File: src/rtl/mult_pair_sequencer_pkg.sv
// Shared widths, FSM state encoding and entry layouts for the multiplier pair sequencer.
package mult_pair_sequencer_pkg;

  localparam int FP_W   = 32;
  localparam int TAG_W  = 1;
  localparam int PAIR_W = 2 * FP_W;
  localparam int RES_W  = TAG_W + FP_W;

  typedef enum logic [1:0] {
    S_IDLE    = 2'd0,
    S_ISSUE_B = 2'd1,
    S_WAIT    = 2'd2,
    S_CAP_B   = 2'd3
  } seq_state_t;

  typedef struct packed {
    logic [FP_W-1:0] op1;
    logic [FP_W-1:0] op2;
  } pair_t;

  typedef struct packed {
    logic [TAG_W-1:0] tag;
    logic [FP_W-1:0]  res;
  } res_entry_t;

endpackage

File: src/rtl/mult_pair_sequencer_sync_fifo.sv
// Single-clock FIFO with occupancy count; simultaneous push and pop allowed when not full.
module mult_pair_sequencer_sync_fifo #(
  parameter int WIDTH = 32,
  parameter int DEPTH = 4,
  localparam int AW = $clog2(DEPTH),
  localparam int CW = $clog2(DEPTH + 1)
) (
  input  logic             clk,
  input  logic             rst,
  input  logic             push,
  input  logic [WIDTH-1:0] din,
  input  logic             pop,
  output logic [WIDTH-1:0] dout,
  output logic [CW-1:0]    count,
  output logic             full,
  output logic             empty
);

  logic [WIDTH-1:0] mem [DEPTH];
  logic [AW-1:0]    wr_ptr;
  logic [AW-1:0]    rd_ptr;
  logic             do_push;
  logic             do_pop;

  assign full    = (count == CW'(DEPTH));
  assign empty   = (count == '0);
  assign do_push = push && !full;
  assign do_pop  = pop && !empty;
  assign dout    = mem[rd_ptr];

  always_ff @(posedge clk) begin
    if (do_push) mem[wr_ptr] <= din;
  end

  // DEPTH is a power of two, so pointers wrap naturally.
  always_ff @(posedge clk or posedge rst) begin
    if (rst) begin
      wr_ptr <= '0;
      rd_ptr <= '0;
      count  <= '0;
    end else begin
      if (do_push) wr_ptr <= wr_ptr + AW'(1);
      if (do_pop)  rd_ptr <= rd_ptr + AW'(1);
      count <= count + CW'(do_push) - CW'(do_pop);
    end
  end

endmodule

File: src/rtl/mult_pair_sequencer.sv
// Feeds operand pairs two at a time to the dual multiplier and collects its tagged results.
//
//   state     | meaning
//   ----------+--------------------------------------------------------------
//   S_IDLE    | waiting for pairs and two free result slots; issues pair A
//   S_ISSUE_B | presents pair B (or zeros when padding a lone pair)
//   S_WAIT    | waiting for mul_done; captures result A; timeout runs here
//   S_CAP_B   | captures result B unless padded, then back to idle
module mult_pair_sequencer
  import mult_pair_sequencer_pkg::*;
#(
  parameter int IN_DEPTH    = 4,
  parameter int OUT_DEPTH   = 4,
  parameter int TIMEOUT_CYC = 256
) (
  input  logic            clk,
  input  logic            rst,
  input  logic            in_valid,
  output logic            in_ready,
  input  logic [FP_W-1:0] in_op1,
  input  logic [FP_W-1:0] in_op2,
  input  logic            flush,
  output logic            mul_ready,
  output logic [FP_W-1:0] mul_op1,
  output logic [FP_W-1:0] mul_op2,
  input  logic [FP_W-1:0] mul_res,
  input  logic            mul_done,
  output logic            out_valid,
  input  logic            out_ready,
  output logic [FP_W-1:0] out_res,
  output logic            out_tag,
  output logic            busy,
  output logic            err_timeout
);

  localparam int IN_CW  = $clog2(IN_DEPTH + 1);
  localparam int OUT_CW = $clog2(OUT_DEPTH + 1);
  localparam int TMO_W  = $clog2(TIMEOUT_CYC + 1);
  localparam logic [TMO_W-1:0] TMO_MAX  = TMO_W'(TIMEOUT_CYC);
  localparam logic [TMO_W-1:0] TMO_LAST = TMO_W'(TIMEOUT_CYC - 1);

  seq_state_t        state;
  logic              pad;
  logic              rst_done;
  logic [TMO_W-1:0]  tmo_cnt;

  logic              in_push;
  logic              in_pop;
  logic [PAIR_W-1:0] in_dout;
  logic [IN_CW-1:0]  in_count;
  logic              in_full;
  logic              in_empty;
  pair_t             in_head;

  logic              res_push;
  logic              res_pop;
  res_entry_t        res_din;
  logic [RES_W-1:0]  res_dout;
  logic [OUT_CW-1:0] res_count;
  logic              res_full;
  logic              res_empty;
  res_entry_t        res_head;
  logic [OUT_CW-1:0] out_free;
  logic              issue_ok;

  // in_ready is held low until the first edge after reset release.
  assign in_ready = rst_done && !in_full;
  assign in_push  = in_valid && in_ready;
  assign in_head  = pair_t'(in_dout);

  assign out_free = OUT_CW'(OUT_DEPTH) - res_count;
  assign issue_ok = ((in_count >= IN_CW'(2)) || ((in_count == IN_CW'(1)) && flush))
                    && (out_free >= OUT_CW'(2)) && !mul_done;

  assign in_pop = !in_empty &&
                  (((state == S_IDLE) && issue_ok) || ((state == S_ISSUE_B) && !pad));

  // Slots were reserved at issue, so the full guard never blocks a real result.
  assign res_push = !res_full &&
                    (((state == S_WAIT) && mul_done) || ((state == S_CAP_B) && !pad));

  always_comb begin
    res_din     = '0;
    res_din.tag = TAG_W'(state == S_CAP_B);
    res_din.res = mul_res;
  end

  assign res_pop   = out_valid && out_ready;
  assign res_head  = res_entry_t'(res_dout);
  assign out_valid = !res_empty;
  assign out_res   = res_empty ? '0 : res_head.res;
  assign out_tag   = res_empty ? 1'b0 : res_head.tag[0];
  assign busy      = (state != S_IDLE);

  mult_pair_sequencer_sync_fifo #(
    .WIDTH (PAIR_W),
    .DEPTH (IN_DEPTH)
  ) u_in_fifo (
    .clk   (clk),
    .rst   (rst),
    .push  (in_push),
    .din   ({in_op1, in_op2}),
    .pop   (in_pop),
    .dout  (in_dout),
    .count (in_count),
    .full  (in_full),
    .empty (in_empty)
  );

  mult_pair_sequencer_sync_fifo #(
    .WIDTH (RES_W),
    .DEPTH (OUT_DEPTH)
  ) u_res_fifo (
    .clk   (clk),
    .rst   (rst),
    .push  (res_push),
    .din   (res_din),
    .pop   (res_pop),
    .dout  (res_dout),
    .count (res_count),
    .full  (res_full),
    .empty (res_empty)
  );

  always_ff @(posedge clk or posedge rst) begin
    if (rst) begin
      state       <= S_IDLE;
      pad         <= 1'b0;
      rst_done    <= 1'b0;
      tmo_cnt     <= '0;
      err_timeout <= 1'b0;
      mul_ready   <= 1'b0;
      mul_op1     <= '0;
      mul_op2     <= '0;
    end else begin
      rst_done <= 1'b1;
      case (state)
        S_IDLE: begin
          if (issue_ok) begin
            mul_ready <= 1'b1;
            mul_op1   <= in_head.op1;
            mul_op2   <= in_head.op2;
            pad       <= (in_count == IN_CW'(1));
            state     <= S_ISSUE_B;
          end
        end
        S_ISSUE_B: begin
          mul_ready <= 1'b0;
          if (pad) begin
            mul_op1 <= '0;
            mul_op2 <= '0;
          end else begin
            mul_op1 <= in_head.op1;
            mul_op2 <= in_head.op2;
          end
          state <= S_WAIT;
        end
        S_WAIT: begin
          if (mul_done) begin
            state <= S_CAP_B;
          end else begin
            if (tmo_cnt != TMO_MAX)  tmo_cnt <= tmo_cnt + TMO_W'(1);
            if (tmo_cnt == TMO_LAST) err_timeout <= 1'b1;
          end
        end
        S_CAP_B: begin
          tmo_cnt <= '0;
          state   <= S_IDLE;
        end
        default: state <= S_IDLE;
      endcase
    end
  end

endmodule
File: config.mk
export PLATFORM = asap7
export DESIGN_NAME = mult_pair_sequencer
export DESIGN_NICKNAME = d
export VERILOG_FILES = /design/src/rtl/mult_pair_sequencer_pkg.sv /design/src/rtl/mult_pair_sequencer_sync_fifo.sv /design/src/rtl/mult_pair_sequencer.sv
export SDC_FILE = /design/constraint.sdc
export NUM_CORES = 1
export LEC_CHECK = 0
export ABC_AREA = 1
export BUFFER_PORTS_ARGS = -buffer_cell BUFx3_ASAP7_75t_R
export CORE_ASPECT_RATIO = 1.75
export CORE_MARGIN = 1
export CORE_UTILIZATION = 54
export CORNER = BC
export CTS_CLUSTER_DIAMETER = 5
export DETAILED_ROUTE_END_ITERATION = 10
export GPL_ROUTABILITY_DRIVEN = 0
export HOLD_SLACK_MARGIN = 3.0
export PLACE_DENSITY = 0.88
export SETUP_SLACK_MARGIN = 5.0
export SKIP_CTS_REPAIR_TIMING = 1
export SLEW_MARGIN = 20
export SYNTH_ARGS = -nofsm -noshare
export SYNTH_HDL_FRONTEND = slang
export SYNTH_SLANG_ARGS = --single-unit
export TNS_END_PERCENT = 30
File: constraint.sdc
# times in ps, capacitances in fF
create_clock -name clk -period 250 [get_ports clk]
set_input_delay 25 -clock clk [delete_from_list [all_inputs] [get_ports clk]]
set_output_delay 25 -clock clk [all_outputs]
set_load 2 [all_outputs]
==> flow_summary.ini, run 1 <==
[floorplanning]
row_count = 117
die_area_um2 = 681
die_h_um = 33.8
top_level_ports = 204
initial_core_utilization_pct = 54.5
coreArea_um2 = 571
dieWidth_um = 20.2

[setup_path]
reg2reg_from = u_in_fifo.count[0]$_DFF_PP0_
path_common_cell = NAND2x1
timing.reg2reg.setup_slack_ps = -22
crit_path_max_incr_delay_ps = 55
crit_slowest_cell = DFFASRHQNx1
worstPathRequired_ps = 312
type_of_the_worst_setup_path = flop to flop
end_kind = flop
crit_chain = INVx2 -> NAND2x1 -> AOI21x1 -> NAND2x1 -> NAND2x1 -> NAND2x2 -> BUFx24 -> NOR2x1 -> AO21x1
startpoint_type = flop
r2r_cells = 9
critical_path.max_fanout = 60
critical_path.reg2reg.endpoint = mul_op2[9]$_DFFE_PP0P_
arrival_time_of_the_worst_setup_path_ps = 334

[placement]
place.detailed.hpwl_mm = 4.17
dpl_worst_slack_ps = 18.3
number_of_input_and_output_port_buffers_inserted = 203

[grt]
largest_net_degree_at_the_start_of_global_routing = 129
track_usage_pct = 10.5
number_of_global_route_vias_before_repair = 19500
grt_pass1_wl_mm = 9.66
grt_overflow = 0

[sta]
hold_viol = 0
setup_slack_ps = -22.4
worst_clk_skew_ps = 7.51
max_freq_mhz = 3670
worstMarginPinSlew_ps = 188
grt_setup_unrepaired = yes
post-route-period-util_pct = 109
finalSetupViolCount = 50
final.min_clock_period_ps = 272
slew_violations = 0
max-slew-margin-rel_pct = 41.3

[synth]
postSynthAreaPerCell_um2 = 0.137
synthesis.instances = 2274
synth.cell_area_um2 = 312
synth.yosys.warnings = 1
synth-seq-cells = 481
postSynth.asyncResetShare_pct = 19.3
yosysSeqAreaShare_pct = 47.6
dominantRegCellSynth = DFFHQNx1
synth.distinct_cells = 32

[route]
routed_wire_length_per_instance_um = 2.24
drtIter0Drc = 515
detailroute.via_count = 23200
drtPass1Iterations = 4
avgViaCountPerCell = 7.28
detail_route.wirelength_mm = 7.14
final_routed_drc_violation_total = 0
detail-route-antenna-nets = 0

[finish]
fin_util_pct = 67.1
antenna_cells = 0
flow.area_growth_from_synthesis_pct = 23.0
post_route_cells_drive_above_1_share_pct = 31.9
nNetsFinal = 3031

[job]
timing.max_cap.violations = 0

[cts]
cts-root-buf = BUFx8
cts_sinks = 481
cts-root-to-sink-buffers = 3
cts_tree = done
clk_pin_slew_ps = 14
worst_skew_pair.late_latency_ps = 71
cts_max_level = 2
tritoncts.num_buffers = 37

[power]
leakage_nw = 215
powerDensity_nw_per_um2 = 48000
vdd_ir_drop_max_mv = 17.8

[worst_hold_path]
hp-class = input port to async pin

[outcome]
run_status = finished with violations
violations_in_the_final_reports = negative setup slack
## cell type report
class	instances	area [um2]
tie	94	4.11
clock buffer	44	13.1
timing repair buffer	698	59.7
clock inverter	24	6.14
sequential	481	148
tap	234	6.82
fill	2162	188
multi-input combinational	1511	140
inverter	104	4.74
## worst max-delay path: cells and delay by family (launching register included)
kind                   cells  cell delay, ps
AOI/OAI and AO/OA          2              30
DFF                        1              55
buffers and inverters      2              39
and+or+nand+nor            5              80
## flip-flops by register name (all words and copies together) (netlist names)
register and flops:
err_timeout 1, mul_op1 32, mul_op2 32, mul_ready 1, pad 1, rst_done 1, state 2, tmo_cnt 9
u_in_fifo.count 3, u_in_fifo.mem 256, u_in_fifo.rd_ptr 2, u_in_fifo.wr_ptr 2, u_res_fifo.count 3, u_res_fifo.mem 132, u_res_fifo.rd_ptr 2, u_res_fifo.wr_ptr 2
## how the worst max path moves through the flow
stage	cells after the start	end	startpoint
finish	9	mul_op2[9]$_DFFE_PP0P_	u_in_fifo.count[0]$_DFF_PP0_
global route	9	mul_op2[10]$_DFFE_PP0P_	u_in_fifo.count[0]$_DFF_PP0_
CTS	4	out_res[29]	u_res_fifo.count[0]$_DFF_PP0_
detailed placement	10	u_in_fifo.count[2]$_DFF_PP0_	u_res_fifo.count[0]$_DFF_PP0_
global placement	10	u_in_fifo.count[2]$_DFF_PP0_	u_res_fifo.count[0]$_DFF_PP0_
floorplan	10	u_res_fifo.count[2]$_DFF_PP0_	u_res_fifo.count[1]$_DFF_PP0_
## kinds of logic (layout without fill, tap and decap cells)
family,after synthesis,count (layout),share of synthesized area (%)
buf+inv,281,870,7.40
fa+ha+maj,2,2,0.131
simple gates,530,530,15.3
flops,481,481,47.6
other cells,1,94,0.0140
compound gates,967,967,28.9
xor+xnor,12,12,0.618
## layout by cell type, fill, tap and decap left out, types with 88 or more instances in the layout
master / instances
AO21x1: 719
AOI21x1: 107
BUFx2: 402
BUFx3: 246
DFFASRHQNx1: 93
DFFHQNx1: 388
INVx1: 96
NAND2x1: 88
NOR2x1: 398
TIEHIx1: 94
## per-layer routing
metal,track usage (%),up-vias,wire (um)
M2,22.7,12500,2190
M4,2.95,201,853
M1,-,8772,-
M6,0,0,0
M3,23.3,1743,3930
M5,1.93,0,170
M7,0,-,0
## power breakdown
| group | switching, W | internal [W] | total, W |
|---|---|---|---|
| combinational | 0.00413 | 0.00470 | 0.00883 |
| clock | 0.00134 | 0.00160 | 0.00294 |
| sequential | 0.00106 | 0.00558 | 0.00664 |
| total | 0.00653 | 0.0119 | 0.0184 |
## synthesized netlist by cell type (3+ instances only)
cell type	n	area, um2
NOR2x2	5	0.729
AND3x1	10	0.875
BUFx2	97	7.07
BUFx4f	9	1.05
AO21x1	719	62.9
DFFHQNx1	388	113
XOR2x2	12	1.92
BUFx3	28	2.45
OAI21x1	6	0.700
OA21x2	75	7.65
AOI21x1	107	12.5
NAND3x1	5	0.802
NOR2x1	399	34.9
INVx1	101	4.42
OR3x1	3	0.262
AND2x2	7	0.612
DFFASRHQNx1	93	35.3
NAND2x2	3	0.437
NAND2x1	90	7.87
BUFx6f	29	4.23
BUFx12f	14	3.67
AO21x2	56	5.72
INVx2	3	0.175
OAI22x1	3	0.437
## per-stage QoR
step | TNS [ps] | cell area, um2 | cells | hold slack, ps | power (W)
after global routing | -729 | 383 | 3190 | 1.24 | 0.0189
final | -448 | 383 | 3190 | 3.86 | 0.0184
after floorplan | 0 | 316 | 2367 | 27.2 | 0.0135
after CTS | -872 | 351 | 2773 | -38.2 | 0.0177
after detailed placement | 0 | 332 | 2705 | 35.4 | 0.0148
after global placement | 0 | 332 | 2705 | 35.0 | 0.0146
(Power assumes the default switching activity.)
==> run 2: changes to the inputs <==
Settings changed: CORE_UTILIZATION 54 to 56, CTS_BUF_LIST set to BUFx8_ASAP7_75t_R, PLACE_DENSITY 0.88 to 0.9, RECOVER_POWER set to 25.
==> flow_summary.ini, run 2 (synthesized netlist as in run 1, its figures left out) <==
[cts]
cts_max_level = 2
cts_tree = done
clk_pin_slew_ps = 13
tritoncts.num_buffers = 51
cts_sinks = 481
cts-root-to-sink-buffers = 3
cts-root-buf = BUFx8
worst_skew_pair.late_latency_ps = 68

[grt]
grt.m4_usage_pct = 3.21
grt.busiest_layer = M3
track_usage_pct = 11.0
largest_net_degree_at_the_start_of_global_routing = 95
number_of_global_route_vias_before_repair = 19500
grt_pass1_wl_mm = 9.64
m2_track_demand_over_resource_in_global_routing_pct = 23.2
use_m3_pct = 24.2
grt_overflow = 0

[floorplanning]
initial_core_utilization_pct = 56.5
die_h_um = 33.2
top_level_ports = 204
coreArea_um2 = 552
die_area_um2 = 658
row_count = 115
dieWidth_um = 19.8

[route]
detail_route.wirelength_mm = 7.12
routed_wire_length_per_instance_um = 2.23
drtIter0Drc = 582
final_routed_drc_violation_total = 0
drtPass1Iterations = 4
avgViaCountPerCell = 7.21
detail-route-antenna-nets = 0
detailroute.via_count = 23000

[finish]
post_route_cells_drive_above_1_share_pct = 31.1
nNetsFinal = 3021
flow.area_growth_from_synthesis_pct = 19.9
fin_util_pct = 67.7
biggestRegsByFlops = u_in_fifo.mem x256, u_res_fifo.mem x132
layout_common_cells = AO21x1, NOR2x1, BUFx2, DFFHQNx1, BUFx3
top_register = u_in_fifo.mem
largest_register_ffs = 256
mostFrequentLayoutCell = AO21x1
antenna_cells = 0

[power]
leakage_nw = 205
vdd_ir_drop_max_mv = 14.3
pwr-share-clk_pct = 12.3
combinationalPowerShare_pct = 49.8
swShare_pct = 35.5
power.net_switching_w = 0.00623
p_int_w = 0.0113
powerDensity_nw_per_um2 = 47000
p_seq_share_pct = 37.9

[sta]
worstMarginPinSlew_ps = 221
max_freq_mhz = 4000
setup_slack_ps = 0.00511
final.min_clock_period_ps = 250
worst_clk_skew_ps = 7.03
slew_violations = 0
finalSetupViolCount = 0
max-slew-margin-rel_pct = 31.0
grt_setup_unrepaired = yes
worst_hold_slack_ps = 7.29
post-route-period-util_pct = 100
hold_viol = 0
finalSetupTns_ps = 0

[setup_path]
critical_path.max_fanout = 8
path_common_cell = AO21x1
crit_chain = INVx3 -> BUFx4f -> AO21x1 -> AO21x1 -> AOI21x1 -> BUFx3
crit_path_max_incr_delay_ps = 51
cp.buffers_inverters = 3
crit_slowest_cell = DFFASRHQNx1
startpoint_type = flop
type_of_the_worst_setup_path = flop to primary output
timing.reg2reg.setup_slack_ps = 5
end_kind = primary output
arrival_time_of_the_worst_setup_path_ps = 225
timing.critical_path.max_delay_family = buffers and inverters
worstPathRequired_ps = 225

[worst_hold_path]
hp-class = input port to flop

[outcome]
run_status = complete, no violations

[placement]
dpl_worst_slack_ps = 18.5
number_of_input_and_output_port_buffers_inserted = 203
place.detailed.hpwl_mm = 4.11

[job]
timing.max_cap.violations = 0
-- run 2: changes by cell type in the layout (fill, tap and decap cells not counted), moves of 7 or more --
| cell | change |
|---|---|
| BUFx16f | -35 |
| BUFx2 | -7 |
| BUFx3 | -11 |
| BUFx6f | -8 |
| BUFx8 | +54 |
| INVx1 | +23 |
-- run 2: worst reg2reg max path, delay by kind of cell (launching register included) --
kind | cells | stage delay, ps
flip-flops | 1 | 58
AND/OR/NAND/NOR | 1 | 9
AO/OA/AOI/OAI | 4 | 130
buffers and inverters | 1 | 32
-- run 2: area by class of cell --
type | instances | area (um2)
Sequential cell | 481 | 148
Tap cell | 230 | 6.71
Fill cell | 2191 | 178
Timing Repair Buffer | 674 | 56.8
Clock buffer | 59 | 10.3
Inverter | 104 | 4.68
Multi-Input combinational cell | 1511 | 140
Tie cell | 94 | 4.11
Clock inverter | 33 | 2.30
-- run 2: power by group through the flow --
stage	clock network, W	logic [W]	registers [W]
finish	0.00215	0.00874	0.00665
CTS	0.00215	0.00808	0.00661
global placement	0	0.00791	0.00665
global route	0.00224	0.00906	0.00671
floorplan	0	0.00690	0.00657
detailed placement	0	0.00804	0.00670
-- run 2: through the flow --
step                cell area [um2]  cells  power, W
floorplan                       316   2367    0.0135
global placement                330   2692    0.0146
detailed placement              330   2692    0.0147
CTS                             343   2784    0.0168
global route                    373   3186    0.0180
finish                          373   3186    0.0175
-- run 2: final timing paths --
path | start | to | cells after the start
max in group asynchronous | rst | mul_op1[6]$_DFFE_PP0P_ | 5
max reg2reg | u_in_fifo.rd_ptr[1]$_DFFE_PP0P_ | mul_op1[3]$_DFFE_PP0P_ | 6
min | mul_done | state[0]$_DFFE_PP0P_ | 5
min in group asynchronous | rst | mul_op1[29]$_DFFE_PP0P_ | 5
max | u_res_fifo.rd_ptr[1]$_DFFE_PP0P_ | out_res[1] | 6
min reg2reg | u_res_fifo.mem[0][2]$_DFFE_PP_ | u_res_fifo.mem[0][2]$_DFFE_PP_ | 1
-- run 2: per-layer routing --
| layer | routed length [um] | up-vias |
|---|---|---|
| M2 | 2120 | 12200 |
| M3 | 3880 | 1856 |
| M6 | 0 | 0 |
| M1 | - | 8762 |
| M5 | 191 | 2 |
| M4 | 921 | 188 |
| M7 | 0 | - |
==> run 3: changes to the inputs <==
Settings changed: CORE_UTILIZATION 56 to 60, PLACE_DENSITY 0.9 to 0.92.
Clock period 250 ps to 300 ps, I/O delays scaled along.
==> flow_summary.ini, run 3 (synthesized netlist as in run 1, its figures left out) <==
[route]
avgViaCountPerCell = 7.26
routed_wire_length_per_instance_um = 2.18
m4_wirelength_um = 805
detail-route-antenna-nets = 0
detail_route.wirelength_mm = 6.77
drtPass1Iterations = 4
routed-wl-m3_mm = 3.70
detailroute.via_count = 22500
drtIter0Drc = 570
final_routed_drc_violation_total = 0
m2Wirelength_mm = 2.10

[sta]
finalSetupTns_ps = 0
grt_setup_unrepaired = no
worst_clk_skew_ps = 10.8
post-route-period-util_pct = 95.4
slew_violations = 0
final.min_clock_period_ps = 286
max_freq_mhz = 3490
max-slew-margin-rel_pct = 44.3
hold_viol = 0
finalSetupViolCount = 0
worstMarginPinSlew_ps = 178

[finish]
top_register = u_in_fifo.mem
mostFrequentLayoutCell = AO21x1
largest_register_ffs = 256
n_fill_cell = 2114
post_route_cells_drive_above_1_share_pct = 29.1
nNetsFinal = 2948
finish.instance_area_um2 = 364
biggestRegsByFlops = u_in_fifo.mem x256, u_res_fifo.mem x132
layout_common_cells = AO21x1, BUFx2, NOR2x1, DFFHQNx1, BUFx3
antenna_cells = 0
fin_util_pct = 70.7
flow.area_growth_from_synthesis_pct = 16.8

[setup_path]
crit_chain = AND3x1 -> BUFx4 -> AOI21x1 -> BUFx3
r2r_cells = 9
cp.buffers_inverters = 2
critical_path.max_fanout = 33
crit_path_max_incr_delay_ps = 64
end_kind = primary output
type_of_the_worst_setup_path = flop to primary output
crit_slowest_cell = DFFASRHQNx1
worst-path-stages = 4
timing.critical_path.max_delay_family = flip-flops
worstPathRequired_ps = 270
arrival_time_of_the_worst_setup_path_ps = 256
startpoint_type = flop

[power]
p_seq_share_pct = 39.0
swShare_pct = 35.6
p_total_w = 0.0143
vdd_ir_drop_max_mv = 15.6
powerDensity_nw_per_um2 = 39200
power.net_switching_w = 0.00507
pwr-share-clk_pct = 12.3
combinationalPowerShare_pct = 48.7
leakage_nw = 197
p_int_w = 0.00918

[placement]
number_of_input_and_output_port_buffers_inserted = 203
place.detailed.hpwl_mm = 4.01
place_area_um2 = 328

[floorplanning]
row_count = 111
coreArea_um2 = 515
die_h_um = 32.1
dieWidth_um = 19.2
top_level_ports = 204
die_area_um2 = 618
initial_core_utilization_pct = 60.5

[cts]
cts-root-to-sink-buffers = 3
cts_max_level = 2
cts_tree = done
cts-root-buf = BUFx8
worst_skew_pair.late_latency_ps = 72
clk_pin_slew_ps = 13
tritoncts.num_buffers = 51
cts_sinks = 481

[job]
timing.max_cap.violations = 0

[grt]
largest_net_degree_at_the_start_of_global_routing = 80
track_usage_pct = 11.6
grt_pass1_wl_mm = 9.53
grt_overflow = 0
number_of_global_route_vias_before_repair = 19300

[worst_hold_path]
instance_count_along_the_most_critical_hold_path = 4
hp-class = input port to flop

[outcome]
run_status = complete, no violations
[run 3: per-stage QoR]
stage | setup WS, ps | std cells | hold WS [ps]
finish | 13.8 | 3104 | 1.45
global placement | 50.8 | 2665 | 35.0
floorplan | 42.7 | 2367 | 32.2
global route | 3.88 | 3104 | -0.952
CTS | 6.75 | 2756 | -27.0
detailed placement | 48.2 | 2665 | 35.5
[run 3: worst paths after layout]
path | slack [ps] | end | from
max | 14 | out_res[29] | u_res_fifo.count[1]$_DFF_PP0_
min | 1 | u_in_fifo.mem[2][19]$_DFFE_PP_ | in_op2[19]
max reg2reg | 32 | u_in_fifo.mem[3][24]$_DFFE_PP_ | u_in_fifo.count[0]$_DFF_PP0_
min reg2reg | 35 | u_res_fifo.mem[0][0]$_DFFE_PP_ | u_res_fifo.mem[0][0]$_DFFE_PP_
max in group asynchronous | 158 | mul_op2[24]$_DFFE_PP0P_ | rst
min in group asynchronous | 28 | mul_op2[3]$_DFFE_PP0P_ | rst
[run 3: power groups by stage]
stage | Combinational [W] | Clock (W) | Sequential (W)
floorplan | 0.00575 | 0 | 0.00548
global placement | 0.00652 | 0 | 0.00556
detailed placement | 0.00662 | 0 | 0.00560
CTS | 0.00665 | 0.00176 | 0.00553
global route | 0.00721 | 0.00184 | 0.00561
finish | 0.00694 | 0.00176 | 0.00555
[run 3: layout make-up]
class	instances	area, um2	area share, %
repair buffers	601	48.2	13.3
inverters	104	4.64	1.27
flip-flops and latches	481	148	40.8
multi-input cells	1511	140	38.5
clock buffers	57	9.97	2.74
tie cells	94	4.11	1.13
well taps	222	6.47	1.78
clock inverters	34	1.91	0.525
[run 3: tightest hold or removal path, stage by stage]
cell    delay [ps]
BUFx2           12
BUFx3           12
BUFx2           15
AO21x1          15
[run 3: layer usage]
layer	vias to the layer above	track usage [%]	share of wire [%]
M5	0	2.44	2.5
M1	8615	-	-
M4	174	2.98	12
M3	1620	25.6	55
M2	12100	25.2	31
M6	0	0	0
M7	-	0	0
